===== config.mk =====
export PLATFORM = asap7
export DESIGN_NAME = pmem_arbiter
export DESIGN_NICKNAME = d
export VERILOG_FILES = /design/src/rtl/pmem_arbiter_pkg.sv /design/src/rtl/pmem_arbiter_counter.sv /design/src/rtl/pmem_arbiter.sv
export SDC_FILE = /design/constraint.sdc
export NUM_CORES = 1
export LEC_CHECK = 0
export ABC_AREA = 0
export BUFFER_PORTS_ARGS = -buffer_cell BUFx2_ASAP7_75t_R
export CORE_AREA = 2 2 48.1 48.3
export CORNER = BC
export CTS_CLUSTER_DIAMETER = 8
export DETAILED_ROUTE_END_ITERATION = 8
export DIE_AREA = 0 0 50.1 50.3
export GPL_ROUTABILITY_DRIVEN = 1
export HOLD_SLACK_MARGIN = 10.0
export PLACE_DENSITY = 0.3
export SYNTH_ARGS = -nofsm -noshare
export SYNTH_HDL_FRONTEND = slang
export SYNTH_SLANG_ARGS = --single-unit

===== constraint.sdc =====
# times in ps, capacitances in fF
create_clock -name clk -period 300 [get_ports clk]
set_input_delay 60 -clock clk [delete_from_list [all_inputs] [get_ports clk]]
set_output_delay 60 -clock clk [all_outputs]
set_load 2 [all_outputs]

===== src/rtl/pmem_arbiter_pkg.sv =====
// Shared types for the L1I/L1D physical-memory arbiter: FSM state encoding,
// default widths and the saturating-increment helper used by its counters.
package arbiter_types;

  localparam int          ADDR_W_DEF = 32;
  localparam int          LINE_W_DEF = 256;
  localparam logic [31:0] CNT_MAX    = 32'hFFFF_FFFF;

  typedef enum logic [1:0] {
    ST_IDLE    = 2'd0,
    ST_GRANT_I = 2'd1,
    ST_GRANT_D = 2'd2
  } arb_state_e;

  function automatic logic [31:0] sat_inc(input logic [31:0] v);
    return (v == CNT_MAX) ? v : v + 32'd1;
  endfunction

endpackage


===== src/rtl/pmem_arbiter_counter.sv =====
// 32-bit event counter with synchronous active-low reset, clear and
// saturation at all-ones; clear wins over increment.
module pmem_arbiter_counter
  import arbiter_types::*;
(
  input  logic        clk,
  input  logic        rst_n,
  input  logic        clr,
  input  logic        inc,
  output logic [31:0] count
);

  logic [31:0] count_q;
  logic [31:0] count_d;

  always_comb begin
    count_d = count_q;
    if (clr) begin
      count_d = '0;
    end else if (inc) begin
      count_d = sat_inc(count_q);
    end
  end

  always_ff @(posedge clk) begin
    if (!rst_n) begin
      count_q <= '0;
    end else begin
      count_q <= count_d;
    end
  end

  assign count = count_q;

endmodule


===== src/rtl/pmem_arbiter.sv =====
// Round-robin arbiter sharing one physical-memory port between the L1I and
// L1D line-fill/write-back engines, with conflict and I-stall counters.
module pmem_arbiter
  import arbiter_types::*;
#(
  parameter int ADDR_W = ADDR_W_DEF,
  parameter int LINE_W = LINE_W_DEF
) (
  input  logic              clk,
  input  logic              rst_n,

  input  logic              i_pmem_read,
  input  logic [ADDR_W-1:0] i_pmem_address,
  output logic [LINE_W-1:0] i_pmem_rdata,
  output logic              i_pmem_resp,

  input  logic              d_pmem_read,
  input  logic              d_pmem_write,
  input  logic [ADDR_W-1:0] d_pmem_address,
  input  logic [LINE_W-1:0] d_pmem_wdata,
  output logic [LINE_W-1:0] d_pmem_rdata,
  output logic              d_pmem_resp,

  output logic              pmem_read,
  output logic              pmem_write,
  output logic [ADDR_W-1:0] pmem_address,
  output logic [LINE_W-1:0] pmem_wdata,
  input  logic [LINE_W-1:0] pmem_rdata,
  input  logic              pmem_resp,

  input  logic              conflict_clear,
  output logic [31:0]       conflict_count,
  output logic [31:0]       i_wait_count
);

  arb_state_e state_q;
  arb_state_e state_d;
  logic       last_i_q;
  logic       last_i_d;

  logic i_req;
  logic d_req;
  logic conflict_inc;
  logic i_wait_inc;

  assign i_req = i_pmem_read;
  assign d_req = d_pmem_read | d_pmem_write;

  // last_i_q set means I won the most recent conflict, so D wins the next one.
  always_comb begin
    state_d  = state_q;
    last_i_d = last_i_q;
    unique case (state_q)
      ST_IDLE: begin
        if (i_req && d_req) begin
          state_d  = last_i_q ? ST_GRANT_D : ST_GRANT_I;
          last_i_d = ~last_i_q;
        end else if (i_req) begin
          state_d = ST_GRANT_I;
        end else if (d_req) begin
          state_d = ST_GRANT_D;
        end
      end
      ST_GRANT_I: begin
        if (pmem_resp || !i_req) state_d = ST_IDLE;
      end
      ST_GRANT_D: begin
        if (pmem_resp || !d_req) state_d = ST_IDLE;
      end
      default: state_d = ST_IDLE;
    endcase
  end

  always_ff @(posedge clk) begin
    if (!rst_n) begin
      state_q  <= ST_IDLE;
      last_i_q <= 1'b0;
    end else begin
      state_q  <= state_d;
      last_i_q <= last_i_d;
    end
  end

  // A simultaneous D read+write is a write-back only.
  always_comb begin
    pmem_read    = 1'b0;
    pmem_write   = 1'b0;
    pmem_address = '0;
    pmem_wdata   = '0;
    i_pmem_resp  = 1'b0;
    d_pmem_resp  = 1'b0;
    unique case (state_q)
      ST_GRANT_I: begin
        pmem_read    = i_pmem_read;
        pmem_address = i_pmem_address;
        i_pmem_resp  = pmem_resp;
      end
      ST_GRANT_D: begin
        pmem_read    = d_pmem_read & ~d_pmem_write;
        pmem_write   = d_pmem_write;
        pmem_address = d_pmem_address;
        pmem_wdata   = d_pmem_wdata;
        d_pmem_resp  = pmem_resp;
      end
      default: ;
    endcase
  end

  assign i_pmem_rdata = pmem_rdata;
  assign d_pmem_rdata = pmem_rdata;

  assign conflict_inc = (state_q == ST_IDLE) && i_req && d_req;
  assign i_wait_inc   = i_req && (state_q != ST_GRANT_I);

  pmem_arbiter_counter u_conflict_cnt (
    .clk   (clk),
    .rst_n (rst_n),
    .clr   (conflict_clear),
    .inc   (conflict_inc),
    .count (conflict_count)
  );

  pmem_arbiter_counter u_i_wait_cnt (
    .clk   (clk),
    .rst_n (rst_n),
    .clr   (1'b0),
    .inc   (i_wait_inc),
    .count (i_wait_count)
  );

endmodule

Word-level counts from Yosys, hierarchy flattened
Index checks and enable logic that the tools add are counted.
{ "totals": {"input_bits": 583, "reg_bits": 67, "word_cells": 48, "output_inout_bits": 868} }
{ "op_classes": {"n_reduce_logical": 14, "n_mux": 13, "n_addsub": 2, "bitwise": 7, "eq_ne": 8} }
{ "op_table": {"columns": ["operator", "count"], "rows": [
  ["$mux 256", 1],
  ["$add 32x1->32 const B", 2],
  ["$eq 32x32->1 const B", 2],
  ["$pmux 32 s2", 1],
  ["$mux 2", 6],
  ["$pmux 2 s3", 1],
  ["$reduce_and 2->1", 3],
  ["$not 1->1", 5],
  ["$logic_and 1x1->1", 4],
  ["$ne 2x2->1 const B", 2],
  ["$ne 4x4->1 const B", 1],
  ["$mux 1", 3],
  ["$reduce_and 3->1", 1],
  ["$eq 2x1->1 const B", 1],
  ["$eq 2x2->1 const B", 1],
  ["$logic_not 1->1", 2],
  ["$logic_not 2->1", 1],
  ["$logic_or 1x1->1", 2],
  ["$ne 2x1->1 const B", 1],
  ["$pmux 1 s2", 1],
  ["$reduce_or 2->1", 1],
  ["$and 1x1->1", 1],
  ["$or 1x1->1", 1]
]} }

Longest topological paths before layout
Gate-level depths: netlist (run 1).
{ "logic_depth": {"word_depth": 5, "mapped_depth": 7, "depth_no_buf": 5} }

By module
From an unflattened synthesis (run 1), not the netlist that was laid out.
{ "unflattened": {"hier_cells": 1318, "hier_area_um2": 127.517} }
{ "modules_own_cells": {"columns": ["mod", "seq_area_each_um2", "n_inst", "area_each_um2", "cells_each"], "rows": [
  ["pmem_arbiter", 0.875, 1, 74.300, 892],
  ["pmem_arbiter_counter", 9.331, 2, 26.608, 213]
]} }

Least setup slack after synthesis (run 1)
OpenSTA, ideal clock, no wires.
{ "synth_path": {"path_type": "reg2reg", "from": "register u_conflict_cnt.count_q[3], in the netlist u_conflict_cnt.count[3]", "to": "register u_conflict_cnt.count_q[30], in the netlist u_conflict_cnt.count[30]", "path_slack_ps": 66.0, "synth_period_minus_slack_ps": 234.0, "path_buffers": 2, "arrival_ps": 218.8, "setup_ps": 15.2, "required_time_ps": 284.8, "stages_incl_launch_ff": 8, "path_cell_list": "DFFHQNx1 OR5x1 BUFx3 OR4x2 OA31x2 BUFx12f NAND3x2 AND3x2"} }
{ "synth_via": {"elab_chain_cells": 3, "elab_cells_between_ends": 4, "classes_between": "add/sub: 1; eq/ne: 1; bitwise: 1; reduce/logical: 1"} }
{ "synth_rtl": {"columns": ["item", "line_no", "source"], "rows": [
  ["start, declared", "pmem_arbiter_counter.sv:13", "logic [31:0] count_q;"],
  ["start signal, assigned", "pmem_arbiter_counter.sv:29", "count_q <= count_d;"],
  ["parallel branches: the longest is 3 deep, another holds $add 32x1->32", null, null]
]} }
Several ways; the timed one is not identified.
A chain may end at the register's enable or synchronous reset.

Worst setup path in the final report (run 1)
{ "layout_path": {"from": "register state_q[0]", "to": "output port pmem_wdata[227]"} }
{ "layout_via": {"elab_chain_cells": 2} }
{ "layout_rtl": {"columns": ["item", "line_no", "source"], "rows": [
  ["start, declared", "pmem_arbiter.sv:36", "arb_state_e state_q;"],
  ["start signal, assigned", "pmem_arbiter.sv:79", "state_q <= state_d;"],
  ["$eq 2x2->1", "pmem_arbiter.sv:92", "unique case (state_q)"],
  ["$mux 256", "pmem_arbiter.sv:92", null],
  ["end, declared", "pmem_arbiter.sv:27", "output logic [LINE_W-1:0] pmem_wdata,"]
]} }
Every way passes these cells.

==> results of run 1 <==
## sequential cells by signal, indices dropped and copies added, names as in the netlist
register and count:
last_i_q 1, state_q 2, u_conflict_cnt.count 32, u_i_wait_cnt.count 32
## metal layers
metal | vias to the layer above | track usage (%) | share of wire [%]
M1 | 4262 | - | -
M2 | 6848 | 10.7 | 27
M3 | 1288 | 9.97 | 31
M4 | 1050 | 9.23 | 23
M5 | 277 | 7.04 | 16
M6 | 40 | 1.78 | 2.5
M7 | - | 0 | 0.024
## area by class of cell
cell class	instances	share of cell area, %
tap	426	8.08
sequential	67	12.7
clock buffer	11	2.24
clock inverter	5	0.332
multi-input combinational	593	38.8
timing repair buffer	723	35.6
inverter	77	2.21
## power by group through the flow
stage	registers, mW	clock network, mW	logic [mW]
2_1_floorplan	0.354	0	0.480
3_3_place_gp	0.358	0	0.600
3_5_place_dp	0.358	0	0.597
4_1_cts	0.348	0.539	0.607
5_1_grt	0.346	0.552	0.644
6_report	0.347	0.531	0.600
## cells in the mapped netlist (11+ instances only)
| master | number | area (um2) |
|---|---|---|
| BUFx2 | 588 | 42.9 |
| INVx1 | 77 | 3.37 |
| AND3x1 | 286 | 25.0 |
| NOR3x1 | 12 | 1.92 |
| DFFHQNx1 | 67 | 19.5 |
| OR3x1 | 34 | 2.97 |
| AND2x2 | 15 | 1.31 |
| OA211x2 | 17 | 1.98 |
| NAND2x1 | 18 | 1.57 |
| OR4x1 | 25 | 2.55 |
| AO21x1 | 26 | 2.27 |
| OR2x2 | 11 | 0.962 |
| AO22x1 | 32 | 4.20 |
| NOR2x1 | 24 | 2.10 |
## stage by stage
step           cell area, um2  utilization (%)
2_1_floorplan             125                -
3_3_place_gp              147             6.97
3_5_place_dp              147             6.97
4_1_cts                   152             7.19
5_1_grt                   154             7.28
6_report                  154             7.28
## cell families (layout without fill, tap and decap cells)
family | count (synthesis) | count (layout)
buffers and inverters | 669 | 816
AND/OR/NAND/NOR | 473 | 475
AO/OA/AOI/OAI | 116 | 116
flip-flops | 67 | 67
XOR/XNOR | 2 | 2
## what timing repair did
item,in CTS,in global routing
setup buffers,3,4
endpoints found under the setup margin,80,106
pin swaps,1,2
cloned,0,3
resized for setup,11,48
## critical path, cell delays in order (launching register included)
cell      delay (ps)
DFFHQNx3          57
BUFx12f           21
AND3x4            49
BUFx2             18
## how the worst max path moves through the flow
| stage | startpoint | to | slack (ps) | depth (start not counted) |
|---|---|---|---|---|
| 3_3_place_gp | state_q[0] | pmem_wdata[227] | 12 | 3 |
| 4_1_cts | state_q[0] | pmem_wdata[227] | -3 | 3 |
| 2_1_floorplan | u_conflict_cnt.count[3] | u_conflict_cnt.count[30] | 66 | 7 |
| 3_5_place_dp | state_q[0] | pmem_wdata[227] | 12 | 3 |
| 5_1_grt | state_q[0] | pmem_wdata[227] | -16 | 3 |
| 6_report | state_q[0] | pmem_wdata[227] | 2 | 3 |
==> flow_summary.yaml, run 1 <==
run_status:
  status: "completed"
synthesis:
  syn_area_um2: 125
  synth_xor_area_share_pct: 0.256
  synthArstFlopShare_pct: 0
  synth_ff_type: "DFFHQNx1"
  yosysWarnings: 1
  synthCells: 1327
  yosys.area_share.simple_pct: 35.1
  netlist-cell-type-count: 40
  synth_seq_area_share_pct: 15.6
  synth.net_count: 1910
  ys_ff_latch: 67
  yosys.area_share.adder_pct: 0
  syn_avg_cell_area_um2: 0.0945
  synth_comb_area_leader: "buffers and inverters"
  synth_compound_area_share_pct: 11.7
sta:
  final.setup.tns_ps: 0
  max_freq_mhz: 3360
  hold_viol_final: 0
  slew-limit-headroom_pct: 48.1
  finalCriticalPeriod_ps: 298
  worstMarginPinSlew_ps: 166
  layout_setup_ws_ps: 2.42
  finClkSkew_ps: 5.44
  fin_crit_sh_pct: 99.2
  hold_ws_ps: 39.2
  rsz0062_at_grt: "true"
  maxSlewViolCount: 0
  setup_viol: 0
critical_path:
  reg2reg_from: "u_conflict_cnt.count[3]"
  cp_max_fo: 67
  worstPathArrival_ps: 238
  worstPathRequired_ps: 240
  worst-r2r-setup-slack_ps: 38
  rr_endpoint: "u_conflict_cnt.count[21]"
  end_kind: "primary output"
  start_kind: "register"
  path_class: "register to primary output"
  r2r.worst_path.cells: 6
clock_network:
  htree_num_levels: 3
  clkLatencyLatePin_ps: 43
  cts_root_buffer: "BUFx16f"
  cts.path.max_buffers: 2
  cts_made_buffers: 9
  ctsHoldBuffers: 0
  clk_pin_slew_ps: 9
  cts_tree: "done"
  cts.sinks: 67
power_and_ir_drop:
  p_int_uw: 936
  power_switching_uw: 541
  seqPwrFrac_pct: 23.5
  leakagePower_nw: 98.8
  pwr-share-comb_pct: 40.6
  swShare_pct: 36.6
  total_power_mw: 1.48
  powerDensity_nw_per_um2: 9610
  clock_power_share_pct: 35.9
  vdd_drop_max_uv: 3860
detailed_routing:
  route.detailed.drc: 0
  vias_per_cell: 7.24
  wl_mm: 16.5
  via_count: 13800
  dr_wl_m4_mm: 3.80
  drt_pre_antenna_iters: 4
  ant_nets: 0
  m2_length_mm: 4.47
  wl_per_cell_um: 8.69
  m3_length_mm: 5.12
  drt_iter0_markers: 236
finish:
  mostFrequentLayoutCells: "BUFx2, AND3x1, INVx1, DFFHQNx1, OR3x1"
  multi_input_area_um2: 59.6
  areaGrowthSynthToFinish_pct: 22.5
  nFillCells: 8069
  fin_cells: 1902
  final_layout_size_suffix_gt1_share_pct: 56.0
  nNetsFinal: 2054
  antennaDiodeCount: 0
  final_common_cell: "BUFx2"
  seq_area_um2: 19.6
die:
  pin_count: 1451
  fp.dieH_um: 50.3
  die-area_um2: 2520
  core_um2: 2110
  rows: 170
  die_w_um: 50.1
  initial_core_util_pct: 5.94
global_routing:
  grt_pass1_wl_mm: 18.8
  grt_usage_pct: 7.37
  grt_pass1_vias: 12200
  grt-ovfl-total: 0
  grt_max_degree: 68
min_path:
  min_to: "u_conflict_cnt.count[31]"
  hold_depth: 1
  min_path_type: "register to register"
  worstHoldStart: "u_conflict_cnt.count[31]"
placement:
  post-place-cells: 1876
  place_ws_ps: 12.1
  portBuffers: 682
  hpwl_mm: 15.2
  gp_congestion: 0.667
job:
  maxCapViolCount: 0
Note: power is estimated with default switching activity, not from simulation.
==> run 2, diff against run 1 <==
CORE_AREA = 1 1 48.5 48.7   (was 2 2 48.1 48.3)
DIE_AREA = 0 0 49.5 49.7   (was 0 0 50.1 50.3)
==> run 2 against run 1 <==
Against the previous run:
- global-route usage is 0.23 points higher
- sequential share of layout area decreased by 0.25 points
- highest routed layer unchanged
- worst setup slack improved by 8.7 ps
- critical path type unchanged
- via count shrank 0.65%
- critical path depth rose by 1
- fmax increased by 3.0%
- power up 6.4%
- sequential cell count stayed put
- register-to-register slack better by 14 ps
- largest cell class unchanged
- combinational power increased by 2%
- worst hold slack improved by 0.78 ps
==> flow_summary.yaml, run 2 (synthesis gave the netlist of run 1 again) <==
min_path:
  min_path_type: "register to register"
finish:
  antennaDiodeCount: 0
  mostFrequentLayoutCells: "BUFx2, AND3x1, INVx1, DFFHQNx1, OR3x1"
  final_common_cell: "BUFx2"
  nNetsFinal: 2063
  seq_area_um2: 19.6
  nFillCells: 8510
  areaGrowthSynthToFinish_pct: 25.0
  multi_input_area_um2: 59.2
  postLayoutCellArea_um2: 157
  final_layout_size_suffix_gt1_share_pct: 56.1
power_and_ir_drop:
  vdd_drop_max_uv: 4170
  swShare_pct: 34.0
  total_power_mw: 1.57
  power_switching_uw: 534
  leakagePower_nw: 103
  p_int_mw: 1.04
  pwr-share-comb_pct: 39.0
  clock_power_share_pct: 38.9
  seqPwrFrac_pct: 22.1
  powerDensity_nw_per_um2: 10000
die:
  rows: 176
  die_w_um: 49.5
  die-area_um2: 2460
  fp.dieH_um: 49.7
  pin_count: 1451
  core_um2: 2260
  initial_core_util_pct: 5.56
clock_network:
  clkLatencyLatePin_ps: 42
  cts_made_buffers: 9
  cts.sinks: 67
  clk_pin_slew_ps: 10
  cts_root_buffer: "BUFx16f"
  cts.path.max_buffers: 2
  htree_num_levels: 3
  ctsHoldBuffers: 0
  cts_tree: "done"
sta:
  final.setup.tns_ps: 0
  rsz0062_at_grt: "false"
  finClkSkew_ps: 5.43
  fin_crit_sh_pct: 96.3
  hold_ws_ps: 40.0
  hold_viol_final: 0
  max_freq_mhz: 3460
  setup_viol: 0
  maxSlewViolCount: 0
  worstMarginPinSlew_ps: 118
  finalCriticalPeriod_ps: 289
  slew-limit-headroom_pct: 63.1
placement:
  hpwl_mm: 15.4
  post_dp_cell_area_um2: 148
  gp_congestion: 0.637
  portBuffers: 682
detailed_routing:
  drt_pre_antenna_iters: 4
  vias_per_cell: 7.10
  ant_nets: 0
  route.detailed.drc: 0
  drt_iter0_markers: 209
  wl_per_cell_um: 8.66
  via_count: 13700
  wl_mm: 16.7
global_routing:
  top_usage_layer: "M2"
  grt_util_m2_pct: 11.8
  grt_pass1_wl_mm: 18.7
  grt_use_m4_pct: 8.46
  grt-ovfl-total: 0
  grt_pass1_vias: 11900
  grt_usage_pct: 7.61
  grt_max_degree: 59
  grt_util_m3_pct: 10.6
critical_path:
  start_kind: "register"
  path_class: "register to primary output"
  worstPathArrival_ps: 229
  cp_max_fo: 41
  worstPathRequired_ps: 240
  end_kind: "primary output"
job:
  maxCapViolCount: 0
run_status:
  status: "completed"
run 2: cell count changes in the layout (fill, tap and decap cells not counted), moves of 3 or more:
| cell | previous run | this run |
|---|---|---|
| BUFx6f | 11 | 7 |
| BUFx2 | 672 | 681 |
| BUFx3 | 32 | 28 |
| BUFx16f | 9 | 12 |
| BUFx12f | 3 | 8 |
| AND3x1 | 282 | 285 |
| AND3x2 | 13 | 10 |
| AND2x4 | 3 | 0 |
run 2: cell type report:
cell class              instances  share of cell area, %
inverters                      77                   2.18
clock buffers                  13                   2.75
clock inverters                 3                  0.214
flip-flops and latches         67                   12.5
multi-input cells             591                   37.7
repair buffers                734                   36.5
well taps                     441                   8.20
run 2: routing by layer:
metal  routed length, um  part of all wire, %
M7                     3                0.018
M6                   495                  3.0
M5                  2600                   16
M4                  3420                   20
M3                  5380                   32
M2                  4790                   29
run 2: timing repair:
action,CTS,global route
endpoints found under the hold margin,0,0
gates resized for setup,2,43
endpoints found under the setup margin,19,107
cloned,0,12
setup buffers,0,8
pin swaps,0,2
run 2: power by group through the flow:
stage	clock network [mW]	registers, mW	logic, mW
2_1_floorplan	0	0.354	0.480
3_3_place_gp	0	0.356	0.596
3_5_place_dp	0	0.356	0.594
4_1_cts	0.622	0.347	0.597
5_1_grt	0.632	0.347	0.653
6_report	0.611	0.347	0.613
run 2: stage by stage:
| stage | worst slack, ps | instances | utilization [%] |
|---|---|---|---|
| global placement | 43.4 | 1890 | 6.55 |
| floorplan | 66.0 | 1327 | - |
| detailed placement | 45.1 | 1890 | 6.55 |
| global route | 2.66 | 1926 | 6.95 |
| CTS | 3.31 | 1906 | 6.77 |
| finish | 11.1 | 1926 | 6.95 |
run 2: worst paths after layout:
kind         slack, ps                 endpoint  cells past startpoint                     from
max reg2reg         52  u_conflict_cnt.count[0]                      6  u_conflict_cnt.count[0]
min                 40  u_conflict_cnt.count[6]                      1  u_conflict_cnt.count[6]
max                 11          pmem_wdata[222]                      4               state_q[1]
min reg2reg         40  u_conflict_cnt.count[6]                      1  u_conflict_cnt.count[6]
run 2: worst max-delay path, stage by stage, from the launching register on:
cell	delay, ps
DFFHQNx1	44
INVx4	18
BUFx6f	26
AND3x1	33
BUFx2	17
==> run 3, diff against run 2 <==
ABC_AREA = 1   (was 0)
CORE_AREA = 1 1 48.2 48.4   (was 1 1 48.5 48.7)
DIE_AREA = 0 0 49.2 49.4   (was 0 0 49.5 49.7)
==> run 3 against run 2 <==
Against the previous run:
- critical endpoint is now pmem_wdata[20]
- global-route usage is 1.1 points higher
- largest cell class unchanged
- utilization is 1.1 points higher
- power is 12% higher
- clock skew is 1.8 ps higher
- register-to-register slack worse by 12 ps
- design area is 15% higher
- die area is 1.2% lower
- clock power is 4.3% higher
==> flow_summary.yaml, run 3 <==
run_status:
  status: "completed"
finish:
  final_common_cell: "BUFx2"
  fin_cells: 2176
  final_layout_size_suffix_gt1_share_pct: 47.9
  antennaDiodeCount: 0
  nNetsFinal: 2316
  areaGrowthSynthToFinish_pct: 21.6
  mostFrequentLayoutCells: "BUFx2, AND3x1, NAND2x1, NOR2x1, INVx1"
  final_core_util_pct: 8.09
synthesis:
  synth_ff_type: "DFFHQNx1"
  yosys-top-cells-count: "BUFx2, AND3x1, NAND2x1"
  synth.area.top_cells: "BUFx2, AND3x1, DFFHQNx1"
  syn_avg_cell_area_um2: 0.0938
  synth.net_count: 2164
  yosysMostFrequentCell: "BUFx2"
  syn_area_um2: 148
  synth_seq_area_share_pct: 13.2
  synth_top_area_share_pct: 28.7
  ys_ff_latch: 67
  yosysWarnings: 1
  synthArstFlopShare_pct: 0
  synth_top_cell_by_area: "BUFx2"
  netlist-cell-type-count: 27
  synthCells: 1581
detailed_routing:
  drt_pre_antenna_iters: 5
  ant_nets: 0
  route.detailed.drc: 0
  wl_mm: 18.7
  via_count: 15200
  wl_per_cell_um: 8.59
  drt_iter0_markers: 236
  vias_per_cell: 6.98
clock_network:
  cts.path.max_buffers: 2
  clkLatencyLatePin_ps: 45
  clk_pin_slew_ps: 10
  htree_num_levels: 3
  cts_root_buffer: "BUFx16f"
  cts.sinks: 67
  cts_made_buffers: 9
  cts_tree: "done"
sta:
  layout_setup_ws_ps: 9.52
  fin_crit_sh_pct: 96.8
  worstMarginPinSlew_ps: 129
  finalCriticalPeriod_ps: 290
  max_freq_mhz: 3440
  slew-limit-headroom_pct: 59.7
  finClkSkew_ps: 7.27
  maxSlewViolCount: 0
  final.setup.tns_ps: 0
  rsz0062_at_grt: "true"
  hold_viol_final: 0
  setup_viol: 0
  hold_ws_ps: 43.5
critical_path:
  r2r.worst_path.cells: 9
  start_kind: "register"
  worstPathArrival_ps: 230
  end_kind: "primary output"
  cp_max_fo: 29
  worstPathRequired_ps: 240
  path_class: "register to primary output"
die:
  fp.dieH_um: 49.4
  rows: 175
  pin_count: 1451
  die-area_um2: 2430
  die_w_um: 49.2
  core_um2: 2230
  initial_core_util_pct: 6.66
placement:
  gp_congestion: 0.635
  place_ws_ps: 28.1
  post-place-cells: 2140
  hpwl_mm: 17.3
  portBuffers: 682
power_and_ir_drop:
  powerDensity_nw_per_um2: 9730
  vdd_drop_max_uv: 4360
  leakagePower_nw: 112
global_routing:
  grt_pass1_wl_mm: 21.2
  grt_pass1_vias: 13400
  grt-ovfl-total: 0
  grt_max_degree: 86
  grt_usage_pct: 8.76
min_path:
  hold_depth: 1
  min_path_type: "register to register"
job:
  maxCapViolCount: 0
-- run 3: cell count changes in the layout (fill, tap and decap cells not counted), sizes merged, moves of 14 or more --
| cell | change |
|---|---|
| NAND2 | +139 |
| OR3 | -37 |
| OR4 | -27 |
| NOR2 | +124 |
| INV | +27 |
| OA211 | -17 |
| AO21 | -16 |
| XOR2 | +14 |
| OAI21 | +34 |
| AND3 | -33 |
| NOR3 | +15 |
| AOI21 | +58 |
-- run 3: repair_timing --
item | in CTS | in global routing
setup buffers | 1 | 12
hold buffers | 0 | 0
pin swaps | 3 | 4
gates cloned | 0 | 7
gates resized for setup | 4 | 33
setup endpoints to repair | 35 | 97
-- run 3: worst paths after layout --
path / start / to / slack [ps]
max reg2reg: u_conflict_cnt.count[18] / u_conflict_cnt.count[5] / 40
max: state_q[1] / pmem_wdata[20] / 10
min reg2reg: u_conflict_cnt.count[2] / u_conflict_cnt.count[2] / 44
min: u_conflict_cnt.count[2] / u_conflict_cnt.count[2] / 44
-- run 3: layer usage --
layer / wire, um / track usage, % / up-vias
M7: 8 / 0.0181 / -
M6: 678 / 2.98 / 30
M5: 2070 / 5.42 / 400
M4: 4230 / 10.8 / 936
M3: 5870 / 11.9 / 1310
M2: 5840 / 14.8 / 7651
M1: - / - / 4853
-- run 3: cell families (layout without fill, tap and decap cells) --
group / count (synthesis) / count (layout) / synth area share [%]
AO/OA/AOI/OAI: 167 / 167 / 13.2
XOR/XNOR: 14 / 14 / 1.51
buffers and inverters: 700 / 857 / 32.6
flip-flops: 67 / 67 / 13.2
AND/OR/NAND/NOR: 633 / 633 / 39.5
-- run 3: metrics by stage --
stage	area (um2)	power (mW)
final	180	1.75
after global routing	180	1.83
after CTS	176	1.75
after detailed placement	171	1.11
after global placement	171	1.11
after floorplan	148	0.906
-- run 3: report_power, final --
group / total (mW) / switching, mW / internal (mW) / leakage [nW]
Sequential: 0.352 / 0.00743 / 0.345 / 11.2
Clock: 0.637 / 0.202 / 0.435 / 4.77
Combinational: 0.766 / 0.449 / 0.316 / 96.1
-- run 3: cell type report --
| type | count | area, um2 |
|---|---|---|
| repair buffers | 736 | 57.3 |
| well taps | 438 | 12.8 |
| flip-flops and latches | 67 | 19.6 |
| inverters | 105 | 4.74 |
| fillers | 8553 | 2050 |
| clock buffers | 13 | 4.43 |
| multi-input cells | 814 | 80.9 |
| clock inverters | 3 | 0.510 |
-- run 3: worst max-delay path, cell delays in order, from the launching register on --
cell	delay (ps)
DFFHQNx2	49
INVx5	10
BUFx3	21
BUFx3	18
BUFx3	33
AND3x1	26
BUFx2	21
